`src/rtl/rsp_frame_tx.sv`:
```
// Purpose: serialises one response frame (SOF, LEN, CMD, payload, EOF) to a UART byte interface.
// Latency: first byte valid one cycle after start; each payload byte costs a FETCH plus a PLD cycle.
// Backpressure: tx_valid/tx_ready handshake; the FSM and tx_data hold while tx_ready is low.
module rsp_frame_tx #(
    parameter int          PLD_MAX  = 16,
    parameter logic [7:0]  SOF_BYTE = 8'hFE,
    parameter logic [7:0]  EOF_BYTE = 8'hEF
) (
    input  logic       clk,
    input  logic       rst,
    input  logic       start,
    input  logic [7:0] cmd,
    input  logic [4:0] pld_len,
    output logic [3:0] pld_rd_addr,
    input  logic [7:0] pld_rd_data,
    output logic [7:0] tx_data,
    output logic       tx_valid,
    input  logic       tx_ready,
    output logic       busy,
    output logic       done
);

    typedef enum logic [2:0] {
        S_IDLE,
        S_SOF,
        S_LEN,
        S_CMD,
        S_FETCH,
        S_PLD,
        S_EOF,
        S_DONE
    } state_t;

    // PLD_MAX is expected to be 1..16, so it always fits the 5-bit length field.
    localparam logic [4:0] PLD_MAX_L = 5'(PLD_MAX);

    state_t     state_q;
    logic [7:0] cmd_q;
    logic [4:0] n_q;
    logic [4:0] idx_q;
    logic [7:0] tx_data_q;
    logic       tx_valid_q;
    logic       busy_q;
    logic       done_q;
    logic [3:0] addr_q;

    logic [4:0] n_d;
    logic [4:0] idx_inc;
    logic       xfer;

    // Effective payload length is the requested length clipped to the buffer size.
    always_comb begin
        n_d = (pld_len > PLD_MAX_L) ? PLD_MAX_L : pld_len;
    end

    assign idx_inc = idx_q + 5'd1;
    assign xfer    = tx_valid_q & tx_ready;

    // Frame sequencer; every output is registered and set up for the state being entered.
    always_ff @(posedge clk) begin
        if (rst) begin
            state_q    <= S_IDLE;
            cmd_q      <= 8'd0;
            n_q        <= 5'd0;
            idx_q      <= 5'd0;
            tx_data_q  <= 8'd0;
            tx_valid_q <= 1'b0;
            busy_q     <= 1'b0;
            done_q     <= 1'b0;
            addr_q     <= 4'd0;
        end else begin
            case (state_q)
                S_IDLE: begin
                    done_q <= 1'b0;
                    if (start) begin
                        cmd_q      <= cmd;
                        n_q        <= n_d;
                        idx_q      <= 5'd0;
                        state_q    <= S_SOF;
                        tx_data_q  <= SOF_BYTE;
                        tx_valid_q <= 1'b1;
                        busy_q     <= 1'b1;
                    end
                end
                S_SOF: begin
                    if (xfer) begin
                        state_q   <= S_LEN;
                        tx_data_q <= {3'b000, n_q} + 8'd1;
                    end
                end
                S_LEN: begin
                    if (xfer) begin
                        state_q   <= S_CMD;
                        tx_data_q <= cmd_q;
                    end
                end
                S_CMD: begin
                    if (xfer) begin
                        if (n_q != 5'd0) begin
                            state_q    <= S_FETCH;
                            tx_valid_q <= 1'b0;
                            addr_q     <= idx_q[3:0];
                        end else begin
                            state_q   <= S_EOF;
                            tx_data_q <= EOF_BYTE;
                        end
                    end
                end
                S_FETCH: begin
                    // Buffer data for addr_q is valid during this cycle; capture it as the next byte.
                    state_q    <= S_PLD;
                    tx_data_q  <= pld_rd_data;
                    tx_valid_q <= 1'b1;
                    addr_q     <= 4'd0;
                end
                S_PLD: begin
                    if (xfer) begin
                        idx_q <= idx_inc;
                        if (idx_inc < n_q) begin
                            state_q    <= S_FETCH;
                            tx_valid_q <= 1'b0;
                            addr_q     <= idx_inc[3:0];
                        end else begin
                            state_q   <= S_EOF;
                            tx_data_q <= EOF_BYTE;
                        end
                    end
                end
                S_EOF: begin
                    if (xfer) begin
                        state_q    <= S_DONE;
                        tx_valid_q <= 1'b0;
                        done_q     <= 1'b1;
                    end
                end
                S_DONE: begin
                    state_q <= S_IDLE;
                    done_q  <= 1'b0;
                    busy_q  <= 1'b0;
                end
                default: begin
                    state_q    <= S_IDLE;
                    tx_valid_q <= 1'b0;
                    busy_q     <= 1'b0;
                    done_q     <= 1'b0;
                    addr_q     <= 4'd0;
                end
            endcase
        end
    end

    assign pld_rd_addr = addr_q;
    assign tx_data     = tx_data_q;
    assign tx_valid    = tx_valid_q;
    assign busy        = busy_q;
    assign done        = done_q;

endmodule
```
`config.mk`:
```
export PLATFORM = asap7
export DESIGN_NAME = rsp_frame_tx
export DESIGN_NICKNAME = d
export VERILOG_FILES = /design/src/rtl/rsp_frame_tx.sv
export SDC_FILE = /design/constraint.sdc
export NUM_CORES = 1
export LEC_CHECK = 0
export BUFFER_PORTS_ARGS = -buffer_cell BUFx2_ASAP7_75t_R
export CORE_ASPECT_RATIO = 0.9
export CORE_MARGIN = 0.75
export CORE_UTILIZATION = 52
export CORNER = TC
export CTS_BUF_LIST = BUFx16f_ASAP7_75t_R
export DETAILED_ROUTE_END_ITERATION = 10
export HOLD_SLACK_MARGIN = 2.0
export PLACE_DENSITY = 0.8
export SKIP_LAST_GASP = 1
export SLEW_MARGIN = 0
export SYNTH_ARGS = -nofsm -noshare
export SYNTH_HDL_FRONTEND = slang
export SYNTH_SLANG_ARGS = --single-unit
```
`constraint.sdc`:
```
# times in ps, capacitances in fF
create_clock -name clk -period 275 [get_ports clk]
set_input_delay 0 -clock clk [delete_from_list [all_inputs] [get_ports clk]]
set_output_delay 0 -clock clk [all_outputs]
set_load 1 [all_outputs]
```
`asap7_excerpts/config.mk`:
```
# Excerpt of asap7/config.mk
# The design's config.mk overrides what is set with ?=.
export DONT_USE_CELLS          = *x1p*_ASAP7* *xp*_ASAP7*
export DONT_USE_CELLS          += SDF* ICG*
export IO_PLACER_H             ?= M4
export IO_PLACER_V             ?= M5
export PLACE_DENSITY ?= 0.60
export MIN_ROUTING_LAYER       ?= M2
export MIN_CLK_ROUTING_LAYER   ?= M4
export MAX_ROUTING_LAYER       ?= M7
```
`asap7_excerpts/tech.lef`:
```
# Excerpt of asap7/lef/asap7_tech_1x_201209.lef
LAYER M2
  TYPE ROUTING ;
  DIRECTION HORIZONTAL ;
  WIDTH 0.018 ;
  PITCH 0.045 0.036 ;
END M2
LAYER M3
  TYPE ROUTING ;
  DIRECTION VERTICAL ;
  PITCH 0.036 ;
  WIDTH 0.018 ;
END M3
LAYER M4
  TYPE ROUTING ;
  DIRECTION HORIZONTAL ;
  PITCH 0.048 ;
  WIDTH 0.024 ;
END M4
LAYER M5
  TYPE ROUTING ;
  DIRECTION VERTICAL ;
  PITCH 0.048 ;
  WIDTH 0.024 ;
END M5
LAYER M6
  TYPE ROUTING ;
  DIRECTION HORIZONTAL ;
  PITCH 0.064 ;
  WIDTH 0.032 ;
END M6
LAYER M7
  TYPE ROUTING ;
  DIRECTION VERTICAL ;
  PITCH 0.064 ;
  WIDTH 0.032 ;
  TYPE ROUTING ;
  DIRECTION VERTICAL ;
END M7
# Excerpt of asap7/lef/asap7sc7p5t_28_R_1x_220121a.lef
SITE asap7sc7p5t
  CLASS CORE ;
  SIZE 0.054 BY 0.270 ;
END asap7sc7p5t
```
`asap7_excerpts/setRC.tcl`:
```
# Excerpt of asap7/setRC.tcl
# kohm/um and fF/um, for estimates until the routed wires are extracted.
set_layer_rc -layer M2 -resistance 4.62311E-02 -capacitance 1.84542E-01
set_layer_rc -layer M3 -resistance 3.63251E-02 -capacitance 1.53955E-01
set_layer_rc -layer M4 -resistance 2.03083E-02 -capacitance 1.89434E-01
set_layer_rc -layer M5 -resistance 1.93005E-02 -capacitance 1.71593E-01
set_layer_rc -layer M6 -resistance 1.18619E-02 -capacitance 1.76146E-01
set_layer_rc -layer M7 -resistance 1.25311E-02 -capacitance 1.47030E-01
set_wire_rc -signal -resistance 3.23151E-02 -capacitance 1.73323E-01
set_wire_rc -clock -resistance 5.13971E-02 -capacitance 1.44549E-01
```
`asap7_excerpts/cells.lib`:
```
/* Excerpt of the cell library that the flow read, with its values unchanged. Cells: for some kinds
   of gate, the type with the most instances after synthesis of the first run. Some cells of the
   worst setup path after layout of the first run are included. Some of that path's arcs have their
   delay table, with only the index points near the path's slews and loads. Of an arc's conditions,
   only those that set its delay on the path are kept. Further tables are examples, with their first
   few index points only. All files have the units and conditions of the first. Other cells,
   attributes and tables are omitted. */
/* asap7/lib/NLDM/asap7sc7p5t_AO_RVT_TT_nldm_211120.lib.gz */
library (asap7sc7p5t_AO_RVT_TT_nldm_211120) {
  delay_model : table_lookup;
  capacitive_load_unit (1,ff);
  leakage_power_unit : "1pW";
  time_unit : "1ps";
  voltage_unit : "1V";
  nom_temperature : 25;
  nom_voltage : 0.7;
  operating_conditions (PVT_0P7V_25C) {
    process : 1;
    temperature : 25;
    voltage : 0.7;
  }
  lu_table_template (delay_template_7x7_x1) {
    variable_1 : input_net_transition;
    variable_2 : total_output_net_capacitance;
  }
  cell (AO21x1_ASAP7_75t_R) {
    area : 0.08748;
    leakage_power () {
      value : 121.333;
    }
    pin (Y) {
      direction : output;
      function : "(A1 * A2) + (B)";
      timing () {
        related_pin : "A1";
        timing_sense : positive_unate;
        timing_type : combinational;
        cell_rise (delay_template_7x7_x1) {
          index_1 ("20, 40");
          index_2 ("1.44, 2.88");
          values ( \
            "23.3056, 29.3142", \
            "26.5691, 32.6803" \
          );
        }
      }
    }
    pin (A1) {
      direction : input;
      capacitance : 0.556025;
    }
    pin (A2) {
      direction : input;
      capacitance : 0.57002;
    }
    pin (B) {
      direction : input;
      capacitance : 0.570737;
    }
  }
}
/* asap7/lib/NLDM/asap7sc7p5t_INVBUF_RVT_TT_nldm_220122.lib.gz */
library (asap7sc7p5t_INVBUF_RVT_TT_nldm_211120) {
  cell (INVx1_ASAP7_75t_R) {
    area : 0.04374;
    leakage_power () {
      value : 51.1588;
    }
    pin (Y) {
      direction : output;
      function : "!A";
    }
    pin (A) {
      direction : input;
      capacitance : 0.619928;
    }
  }
}
/* asap7/lib/NLDM/asap7sc7p5t_OA_RVT_TT_nldm_211120.lib.gz */
library (asap7sc7p5t_OA_RVT_TT_nldm_211120) {
  cell (OA211x2_ASAP7_75t_R) {
    area : 0.11664;
    leakage_power () {
      value : 158.446;
    }
    pin (Y) {
      direction : output;
      function : "(A1 * B * C) + (A2 * B * C)";
    }
    pin (A1) {
      direction : input;
      capacitance : 0.488092;
    }
    pin (A2) {
      direction : input;
      capacitance : 0.516908;
    }
    pin (B) {
      direction : input;
      capacitance : 0.393812;
    }
    pin (C) {
      direction : input;
      capacitance : 0.404454;
    }
  }
}
/* asap7/lib/NLDM/asap7sc7p5t_SEQ_RVT_TT_nldm_220123.lib */
library (asap7sc7p5t_SEQ_RVT_TT_nldm_220123) {
  lu_table_template (delay_template_7x7) {
    variable_1 : input_net_transition;
    variable_2 : total_output_net_capacitance;
  }
  power_lut_template (passive_power_template_7x1) {
    variable_1 : input_transition_time;
  }
  cell (DFFHQNx1_ASAP7_75t_R) {
    area : 0.2916;
    leakage_power () {
      value : 229.737;
    }
    pin (QN) {
      direction : output;
      function : "IQN";
      timing () {
        related_pin : "CLK";
        timing_sense : non_unate;
        timing_type : rising_edge;
        cell_fall (delay_template_7x7) {
          index_1 ("10, 20");
          index_2 ("1.44, 2.88, 5.76");
          values ( \
            "52.3665, 60.6831, 73.1098", \
            "55.6394, 63.9543, 76.3841" \
          );
        }
      }
    }
    pin (CLK) {
      direction : input;
      capacitance : 0.474736;
      internal_power () {
        when : "(!D * !QN)";
        fall_power (passive_power_template_7x1) {
          index_1 ("5, 10, 20");
          values ( \
            "0.573837, 0.570405, 0.564506" \
          );
        }
      }
    }
    pin (D) {
      direction : input;
      capacitance : 0.558822;
    }
    ff (IQN,IQNN) {
      clocked_on : "CLK";
      next_state : "!D";
    }
  }
}
/* asap7/lib/NLDM/asap7sc7p5t_SIMPLE_RVT_TT_nldm_211120.lib.gz */
library (asap7sc7p5t_SIMPLE_RVT_TT_nldm_211120) {
  lu_table_template (delay_template_7x7_x1) {
    variable_1 : input_net_transition;
    variable_2 : total_output_net_capacitance;
  }
  cell (OR4x1_ASAP7_75t_R) {
    area : 0.10206;
    pin (Y) {
      direction : output;
      function : "(A) + (B) + (C) + (D)";
      timing () {
        related_pin : "C";
        timing_sense : positive_unate;
        timing_type : combinational;
        cell_fall (delay_template_7x7_x1) {
          index_1 ("20, 40, 80");
          index_2 ("0.72, 1.44");
          values ( \
            "39.0437, 43.1296", \
            "42.902, 46.9748", \
            "48.9047, 53.1594" \
          );
        }
      }
    }
    pin (A) {
      direction : input;
      capacitance : 0.596175;
    }
    pin (B) {
      direction : input;
      capacitance : 0.551855;
    }
    pin (C) {
      direction : input;
      capacitance : 0.547777;
    }
    pin (D) {
      direction : input;
      capacitance : 0.567232;
    }
  }
  cell (XOR2x2_ASAP7_75t_R) {
    area : 0.16038;
    pin (Y) {
      direction : output;
      function : "(A * !B) + (!A * B)";
      timing () {
        related_pin : "A";
        timing_sense : negative_unate;
        timing_type : combinational;
        when : "B";
        cell_rise (delay_template_7x7_x1) {
          index_1 ("10, 20");
          index_2 ("2.88, 5.76, 11.52");
          values ( \
            "37.603, 44.1245, 56.008", \
            "40.8184, 47.3287, 59.2474" \
          );
        }
      }
    }
    pin (A) {
      direction : input;
      capacitance : 0.920837;
    }
    pin (B) {
      direction : input;
      capacitance : 0.972031;
    }
  }
}
```
Word level (Yosys, flattened, before mapping)
Cells that the tools add are included.

word-level totals
  flip-flop bits (word level) = 36
  bits in latches = 0
  bits in writable memories = 0
  memory bits (read-only) = 0
  bits of input ports = 25
  output and inout bits = 15
  word-level logic and storage cells = 84
  memories kept = 0

cells by class
  add/sub/neg operators = 2
  multipliers = 0
  divide/modulo/power cells = 0
  $lt $le $gt $ge = 2
  equal/unequal tests = 17
  shifts and indexed selects = 0
  mux-type cells = 36
  bitwise gates (word level) = 1
  reduce and logical (&&, ||, !) cells = 17

operators with widths
  operator                                        number
  two-way mux 8 bit                               7
  one-hot mux 8 bit (6 select lines)              1
  one-hot mux 3 bit (8 select lines)              1
  inequality test 2 bit (second input constant)   10
  two-way mux 3 bit                               6
  two-way mux 4 bit                               4
  two-way mux 5 bit                               3
  == test 3 bit (second input constant)           4
  one-hot mux 4 bit (3 select lines)              1
  one-hot mux 5 bit (2 select lines)              1
  nonzero test 5 bit                              2
  AND reduction 8 bit                             1
  two-way mux 1 bit                               7
  AND reduction 7 bit                             1
  adder 5 x 1 -> 6 bit (second input constant)    1
  == test 3 x 2 -> 1 bit (second input constant)  2
  AND reduction 2 bit                             3
  AND reduction 6 bit                             1
  nonzero test 2 bit                              3
  nonzero test 6 bit                              1
  adder 5 x 1 -> 5 bit (second input constant)    1
  > comparator 5 bit (second input constant)      1
  < comparator 5 bit                              1
  one-hot mux 1 bit (5 select lines)              1
  9 further kinds                                 11

Depth between registers and ports, before layout
Gate-level depths: netlist of the first run.

  depth in word-level cells = 5
  gate-level depth with buffers = 8
  gate-level depth less buffers = 7

Worst setup path before layout of the first run
OpenSTA, ideal clock, no wires.

  kind = reg-to-reg
  start point = register idx_q[1]
  end point = register tx_data_q[4] (netlist: tx_data[4])
  setup time = 21.6 ps
  arrival = 291.1 ps
  data required time = 253.4 ps
  slack = -37.7 ps
  stages on the path, launching flop included = 8
  path buffers = 0
  clock period less this slack = 312.7 ps
  path through = DFFHQNx1 > OR4x1 > XOR2x2 > AO21x1 > AO211x2 > AOI21x1 > OR4x1 > AOI21x1

on the way
  cells in the longest elaborated chain, start to end = 4

ends and longest elaborated chain
  item                                    line  text
  start: declaration                      40    logic [4:0] idx_q;
  start signal: assignment                118   idx_q <= idx_inc;
  adder 5 x 1 -> 5 bit                    56    assign idx_inc = idx_q + 5'd1;
  < comparator 5 bit                      119   if (idx_inc < n_q) begin
  inequality test 2 bit (no source line)  n/a
  AND reduction 8 bit (no source line)    n/a
  end signal: assignment                  88    tx_data_q <= {3'b000, n_q} + 8'd1;
  end signal: assignment                  94    tx_data_q <= cmd_q;
  end signal: assignment                  112   tx_data_q <= pld_rd_data;
  end: declaration                        41    logic [7:0] tx_data_q;

Every way passes these cells.
A chain may end at the register's enable or synchronous reset.

Final worst setup path of the first run
  start point = register idx_q[2]
  end point = register tx_data_q[4] (netlist: tx_data[4])

The elaborated chain is that of the path after synthesis.

Use of the excerpt's cells after synthesis of the first run
instances and area
  cell type                      number  area of all instances (um^2)
  DFFHQNx1                       36      10.498
  AO21x1                         27      2.362
  INVx1                          27      1.181
  OA211x2                        24      2.799
  XOR2x2                         3       0.481
  OR4x1                          3       0.306
  types not in the excerpt (27)  158     16.490
  all cells                      278     34.117

Worst setup path after layout of the first run, arc by arc
With extracted wires. A load is pins plus wire; the timer also models wire resistance, so a delay can differ from the table's value at that load.

start of the path
  kind = reg-to-reg
  clock arrival at the launching flip-flop = 39.0 ps

arcs
  cell type  pins       edges         input wire delay (ps)  slew at the input (ps)  fanout  output load (fF)  arc delay (ps)  output arrival (ps)
  DFFHQNx1   CLK to QN  rise to fall  0.0                    10.1                    4       3.07              61.3            100.4
  OR4x1      C to Y     fall to fall  0.5                    36.8                    1       1.02              43.9            144.8
  XOR2x2     A to Y     fall to rise  0.1                    16.2                    5       3.12              40.0            185.0
  AO21x1     A1 to Y    rise to rise  0.3                    20.2                    2       1.60              24.0            209.2
  AO211x2    A2 to Y    rise to rise  0.1                    19.4                    3       3.76              35.7            245.0
  AOI21x1    A2 to Y    rise to fall  0.5                    23.6                    8       5.65              26.1            271.6
  OR4x1      C to Y     fall to fall  0.7                    42.9                    1       1.09              45.4            317.7
  AOI21x1    A2 to Y    fall to rise  0.1                    16.9                    1       0.63              13.0            330.7

end of the path
  arrival = 330.8 ps
  data required time = 298.7 ps
  slack = -32.1 ps

==> flow_summary.ini, run 1 <==
[floorplanning]
die_h_um = 9.18
dieArea_um2 = 92.2
die_width_um = 10.0
start_util = 0.529
floorplan.rows = 28
core_um2 = 64.5
io_pins = 40

[yosys]
ys_seq_elements = 36
avgSynthCellArea_um2 = 0.123
ys_seq_area_frac = 0.308
synth_top_flop_cell = DFFHQNx1
synth.largest_area_cell = DFFHQNx1
ys_warn_count = 1
synth_nets = 303
synth_area_leaders = DFFHQNx1 31%, OA211x2 8.2%, AO21x1 6.9%
synth_top_area_share = 0.308
postSynthCellCount = 278
async_flop_share = 0
synth_area_um2 = 34.1
ys_types = 33

[grt]
grt_start_max_net_pins = 27
overflow = 0
grt_pass1_vias = 2782
track_usage = 0.103
grt_first_pass_wirelength_um = 1230

[critical_path]
start_kind = register
end_kind = register
cp.required_ps = 299
r2r-start = idx_q[2]
cpPeakStageDelay_ps = 61
critPathArrivalTime_ps = 331
critPathKind = register to register
rrSetupSlack_ps = -32
rr_worst_depth = 7
crit_fanout = 8
worst_path_max_delay_cell = DFFHQNx1
critPathLaunch = idx_q[2]
crit_chain = OR4x1, XOR2x2, AO21x1, AO211x2, AOI21x1, OR4x1, AOI21x1

[clock_tree]
clockRootBuffer = BUFx16f
h-tree-depth = 2
cts_tree = built
insertion_delay_ps = 40
clock_path_buffers = 2
postCtsSetupBuffers = 0
path_clk_slew_ps = 11
clkSinkCount = 36
cts_inserted_buffers = 5

[timing]
fmax_mhz = 3260
tightest_slew_ps = 152
rsz0062_at_grt = true
timing.final.crit_period_ps = 307
fin_crit_sh = 1.12
setup_viol = 14
finalHoldViolCount = 0
fin_tns_setup_ps = -333
fin_ws_ps = -32.1
slew_violations = 0
relSlewSlack = 0.525
holdWs_ps = 9.76
skew_ps = 3.16

[run]
cap_violations = 0

[power_and_ir_drop]
p_sw_frac = 0.321
p_per_area_mw_per_mm2 = 16400
ir_worst_vdd_uv = 4690
p_sw_mw = 0.229
p_comb_frac = 0.409
power.internal_mw = 0.485
p_seq_frac = 0.318
p_leak_nw = 42.7
clockPowerShare = 0.273

[cells_and_area]
nNetsFinal = 385
area_growth_pct = 27.7
drive_above_1_share = 0.468
n_fill_cell = 320
final_common_cell = BUFx2
antenna_cells = 0
post-route-cell-area_um2 = 43.6
layout_common_cells = 53 x BUFx2, 36 x DFFHQNx1, 34 x BUFx3

[min_path]
hold_path.class = input port to register
worstHoldStart = cmd[1]
hold_depth = 3

[status]
violations = setup timing
status = finished, violations left

[placed_design]
postPlaceCellArea_um2 = 40.8
io_buffers = 39
gp_congestion = 0.557
dp_hpwl_um = 555

[drt]
drt-vias-per-instance = 6.96
routed_wl_um = 743
drcViolationCount = 0
final_antenna_net_count = 0
drt_iter0_markers = 82
drtPass1Iterations = 3
routedWlPerCell_um = 1.78
route.vias.total = 2903
==> state kept, by name, indices dropped and copies added, names as in the netlist <==
name and cells:
idx_q 5, cmd_q 8, tx_data 8, state_q 3, busy 1, n_q 5
done 1, tx_valid 1, pld_rd_addr 4
==> worst paths after layout <==
kind / end
max: tx_data[4]
min reg2reg: pld_rd_addr[3]
max reg2reg: tx_data[4]
min: cmd_q[1]
==> power groups by stage <==
stage	sequential (mW)	combinational (mW)	clock, mW
3_5_place_dp	0.230	0.287	0
5_1_grt	0.229	0.305	0.201
4_1_cts	0.227	0.292	0.196
6_report	0.227	0.292	0.195
3_3_place_gp	0.230	0.284	0
2_1_floorplan	0.225	0.226	0
==> critical path: cells and delay by family, from the launching register on <==
kind            cells  cell delay, ps
simple gates        2              89
flops               1              61
compound gates      4              99
xor+xnor            1              40
==> layout make-up <==
class / count / area [µm²] / area share
flip-flops and latches: 36 / 10.5 / 0.241
multi-input cells: 197 / 20.8 / 0.478
repair buffers: 92 / 7.57 / 0.174
clock buffers: 5 / 1.60 / 0.0368
clock inverters: 3 / 0.175 / 0.00402
well taps: 56 / 1.63 / 0.0375
inverters: 28 / 1.24 / 0.0285
==> kinds of logic (layout without fill, tap and decap cells) <==
group,after synthesis,after routing,synth area share
AOI/OAI and AO/OA,110,110,0.372
and+or+nand+nor,81,81,0.212
buffers and inverters,45,128,0.0816
DFF,36,36,0.308
xor gates and xnor gates,4,4,0.0192
adders and majority gates,2,2,0.00769
==> per-layer routing <==
| metal | global-route usage | wire [µm] | part of all wire | vias up |
|---|---|---|---|---|
| M5 | 0.0232 | 14 | 0.019 | 0 |
| M3 | 0.208 | 359 | 0.48 | 177 |
| M2 | 0.237 | 296 | 0.40 | 1545 |
| M6 | 0 | 0 | 0 | 0 |
| M4 | 0.0278 | 73 | 0.098 | 23 |
| M1 | - | - | - | 1158 |
| M7 | 0 | 0 | 0 | - |
==> synth_stat cells (all sizes together) (4+ instances only) <==
library cell  number
INV               28
OAI21              7
BUF               17
NOR2               9
AO221              5
OR2                5
DFFHQN            36
OA21              17
AND2              11
NAND2             24
AOI21             13
AND3              12
OA211             24
AOI221             4
OR3               15
AO32               5
AO21              28
==> timing repair <==
action,in CTS,in global routing
endpoints found under the hold margin,22,0
endpoints found under the setup margin,14,14
hold buffers,14,0
pin swaps,5,8
gates resized for setup,0,0
==> stage by stage <==
stage / total power [mW] / utilization / setup WS, ps / std cells
floorplan: 0.452 / - / -31.7 / 278
global placement: 0.514 / 0.632 / -25.0 / 395
detailed placement: 0.517 / 0.632 / -29.2 / 395
CTS: 0.714 / 0.675 / -27.4 / 417
global route: 0.734 / 0.675 / -40.5 / 417
finish: 0.714 / 0.675 / -32.1 / 417
No activity file was read; power rests on OpenSTA's default activity.
==> inputs of run 2 (changes only) <==
--- a/config.mk
+++ b/config.mk
@@ -14,6 +14,7 @@
 export DETAILED_ROUTE_END_ITERATION = 10
 export HOLD_SLACK_MARGIN = 2.0
 export PLACE_DENSITY = 0.8
+export REMOVE_ABC_BUFFERS = 1
 export SKIP_LAST_GASP = 1
 export SLEW_MARGIN = 0
 export SYNTH_ARGS = -nofsm -noshare
==> flow_summary.ini, run 2 (synthesis gave the netlist of run 1 again) <==
[status]
status = finished, violations left
violations = setup timing

[cells_and_area]
nNetsFinal = 383
regArea_um2 = 10.5
n_fill_cell = 306
layout.cells.non_filler = 415
antenna_cells = 0
final_common_cell = BUFx2
multiInputGateArea_um2 = 20.8
area_growth_pct = 27.3
utilization = 0.673
drive_above_1_share = 0.465
layout_common_cells = 53 x BUFx2, 36 x DFFHQNx1, 31 x BUFx3

[clock_tree]
h-tree-depth = 2
cts_tree = built
postCtsSetupBuffers = 0
clockRootBuffer = BUFx16f
clkSinkCount = 36
insertion_delay_ps = 40
path_clk_slew_ps = 11
cts_inserted_buffers = 5
post_cts_resized = 0
clock_path_buffers = 2

[critical_path]
rr_worst_depth = 8
critPathArrivalTime_ps = 343
critPathKind = register to register
cp_top_family = simple AND/OR/NAND/NOR gates
start_kind = register
crit_chain = OR4x1, XOR2x2, AO21x1, AO211x2, AOI21x1, BUFx6f, OR4x1, AND3x2
cpPeakStageDelay_ps = 60
cp.required_ps = 310
end_kind = register
cp.depth = 8
worst_path_max_delay_cell = DFFHQNx1
crit_fanout = 7
cp_num_buf_inv = 1
crit_path_frequent_cell = OR4x1

[drt]
drtPass1Iterations = 3
drt_iter0_markers = 74
routedWlPerCell_um = 1.69
final_antenna_net_count = 0
drt-vias-per-instance = 6.97
route.vias.total = 2893
drcViolationCount = 0
routed_wl_um = 703

[power_and_ir_drop]
ir_worst_vdd_uv = 4800
power_mw = 0.711
p_leak_nw = 42.6
p_per_area_mw_per_mm2 = 16400

[placed_design]
dp_hpwl_um = 522
io_buffers = 39
placed_cells = 393
gp_congestion = 0.564

[grt]
track_usage = 0.0977
grt_start_max_net_pins = 24
grt_first_pass_wirelength_um = 1180
grt_pass1_vias = 2742
overflow = 0

[timing]
holdWs_ps = 9.18
fmax_mhz = 3240
skew_ps = 2.88
tightest_slew_ps = 152
relSlewSlack = 0.525
setup_viol = 14
fin_ws_ps = -33.5
rsz0062_at_grt = true
finalHoldViolCount = 0
timing.final.crit_period_ps = 309
fin_crit_sh = 1.12
slew_violations = 0

[min_path]
hold_depth = 3
hold_path.class = input port to register

[floorplanning]
start_util = 0.529
die_h_um = 9.18
core_um2 = 64.5
floorplan.rows = 28
dieArea_um2 = 92.2
io_pins = 40
die_width_um = 10.0

[run]
cap_violations = 0
## run 2: changes by cell type in the layout (fill, tap and decap cells not counted), sizes merged
cell | previous run | this run
BUF | 97 | 95
## run 2: final cells by class
class	instances	share of cell area
clock buffers	5	0.0369
clock inverters	3	0.00403
inverters	28	0.0285
multi-input cells	197	0.480
flip-flops and latches	36	0.242
well taps	56	0.0376
repair buffers	90	0.172
## run 2: timing repair
item,4_1_cts,5_1_grt
pin swaps,19,4
setup endpoints to repair,14,14
hold buffers,14,0
hold endpoints to repair,21,0
## run 2: layer usage
metal | routed length [µm] | vias up | track usage
M7 | 0 | - | 0
M6 | 0 | 0 | 0
M5 | 19 | 0 | 0.0250
M3 | 330 | 202 | 0.187
M2 | 264 | 1508 | 0.228
M4 | 88 | 28 | 0.0368
M1 | - | 1155 | -
## run 2: final timing paths
path                   from             end  slack [ps]
max                idx_q[2]      tx_data[0]         -34
min                  cmd[0]        cmd_q[0]           9
max reg2reg        idx_q[2]      tx_data[0]         -34
min reg2reg  pld_rd_addr[2]  pld_rd_addr[2]          62
## run 2: metrics by stage
step	TNS [ps]	setup WS (ps)	instance area, µm²
floorplan	-1182	-80.8	32.6
global placement	-353	-32.4	40.6
detailed placement	-424	-38.4	40.6
CTS	-345	-32.1	43.4
global route	-509	-43.5	43.4
finish	-348	-33.5	43.4
## run 2: where the power goes
group | switching [mW] | leakage, nW | total [mW] | internal, mW
clock | 0.0675 | 2.71 | 0.196 | 0.128
combinational | 0.141 | 31.9 | 0.290 | 0.149
sequential | 0.0184 | 8.05 | 0.225 | 0.207
## run 2: tightest hold or removal path: cells and delay by family
family | cells | cell delay (ps)
buf+inv | 2 | 32
compound gates | 1 | 30
==> inputs of run 3 (changes only) <==
--- a/config.mk
+++ b/config.mk
@@ -6,7 +6,7 @@
 export NUM_CORES = 1
 export LEC_CHECK = 0
 export BUFFER_PORTS_ARGS = -buffer_cell BUFx2_ASAP7_75t_R
-export CORE_ASPECT_RATIO = 0.9
+export CORE_ASPECT_RATIO = 1.25
 export CORE_MARGIN = 0.75
 export CORE_UTILIZATION = 52
 export CORNER = TC
==> flow_summary.ini, run 3 (synthesis gave the netlist of run 1 again) <==
[status]
violations = setup timing
status = finished, violations left

[cells_and_area]
drive_above_1_share = 0.478
nNetsFinal = 388
layout_common_cells = 55 x BUFx2, 36 x DFFHQNx1, 35 x BUFx3
n_fill_cell = 348
area_growth_pct = 29.4
layout.cells.non_filler = 430
utilization = 0.685
regArea_um2 = 10.5
antenna_cells = 0
final_common_cell = BUFx2
multiInputGateArea_um2 = 20.9

[critical_path]
rr_worst_depth = 7
cp-endpoint = tx_data[4]
end_kind = register
r2r-start = idx_q[2]
cpPeakStageDelay_ps = 61
critPathKind = register to register
cp_num_buf_inv = 0
start_kind = register
critPathLaunch = idx_q[2]
worst_path_max_delay_cell = DFFHQNx1
crit_fanout = 8
crit_chain = OR4x1, XOR2x2, AO21x1, AO211x2, AOI21x1, OR4x1, AOI21x1
cp_top_family = compound AO/OA/AOI/OAI gates
timing.rr.end = tx_data[4]
cp.depth = 7
critPathArrivalTime_ps = 330
cp.required_ps = 300
rrSetupSlack_ps = -30

[drt]
drt_iter0_markers = 91
dr_wl_m3_um = 370
routedWlPerCell_um = 1.66
drt-vias-per-instance = 6.63
routed_wl_um = 714
wl_m2_um = 266
drcViolationCount = 0
drtPass1Iterations = 4
route.vias.total = 2850
wl_m4_um = 58
final_antenna_net_count = 0

[floorplanning]
start_util = 0.529
die_h_um = 10.6
core_um2 = 64.5
floorplan.rows = 33
die_width_um = 8.74
io_pins = 40
dieArea_um2 = 92.3

[grt]
grt_first_pass_wirelength_um = 1160
track_usage = 0.0965
grt_pass1_vias = 2651
overflow = 0
grt_start_max_net_pins = 24

[run]
cap_violations = 0

[timing]
tightest_slew_ps = 151
fin_crit_sh = 1.11
timing.final.crit_period_ps = 305
relSlewSlack = 0.529
fin_tns_setup_ps = -288
setup_viol = 14
fin_ws_ps = -30.3
rsz0062_at_grt = true
fmax_mhz = 3280
slew_violations = 0
skew_ps = 2.94
finalHoldViolCount = 0

[placed_design]
dp_hpwl_um = 534
placed_cells = 404
gp_congestion = 0.510
io_buffers = 39

[min_path]
hold_path.class = input port to register

[clock_tree]
cts_inserted_buffers = 5
clockRootBuffer = BUFx16f
clkSinkCount = 36
clock_path_buffers = 2
path_clk_slew_ps = 12
insertion_delay_ps = 41
cts_tree = built
h-tree-depth = 2

[power_and_ir_drop]
p_per_area_mw_per_mm2 = 16200
power_mw = 0.715
ir_worst_vdd_uv = 4970
p_leak_nw = 43.2
-- run 3: power by group --
group	internal, mW	leakage [nW]	switching [mW]
combinational	0.152	32.4	0.139
sequential	0.207	8.05	0.0208
clock	0.129	2.74	0.0674
total	0.487	43.2	0.227
-- run 3: worst min-delay path, cell delays in order --
cell and delay [ps]:
BUFx2 15, BUFx2 17, OA211x2 30
-- run 3: metrics by stage --
step | hold slack, ps | setup slack, ps | instance area (µm²)
5_1_grt | 8.75 | -34.5 | 44.2
3_3_place_gp | 35.7 | -41.8 | 41.0
3_5_place_dp | 35.9 | -46.8 | 41.0
4_1_cts | 9.15 | -25.4 | 44.2
6_report | 8.53 | -30.3 | 44.2
2_1_floorplan | -5.29 | -80.8 | 32.6
-- run 3: area by class of cell --
type,count,area share
well taps,66,0.0436
inverters,28,0.0284
flip-flops and latches,36,0.238
clock inverters,3,0.00429
multi-input cells,197,0.473
repair buffers,95,0.177
clock buffers,5,0.0363
-- run 3: how the worst min path moves through the flow --
stage	start	end	cells past startpoint
after detailed placement	cmd[5]	cmd_q[5]	2
after global routing	cmd[5]	cmd_q[5]	3
final	cmd[5]	cmd_q[5]	3
after floorplan	rst	idx_q[1]	1
after global placement	cmd[2]	cmd_q[2]	2
after CTS	cmd[1]	cmd_q[1]	3
-- run 3: per-layer routing --
metal	up-vias	part of all wire	track usage
M1	1164	-	-
M2	1502	0.37	0.209
M3	162	0.52	0.210
M4	22	0.081	0.0214
M5	0	0.025	0.0260
M6	0	0	0
M7	-	0	0
-- run 3: timing repair --
item                                    in CTS  in global routing
pin swaps                                   14                  7
hold buffers                                16                  0
setup buffers                                3                  0
endpoints found under the setup margin      14                 14
gates resized for setup                      2                  0
hold endpoints to repair                    22                  0
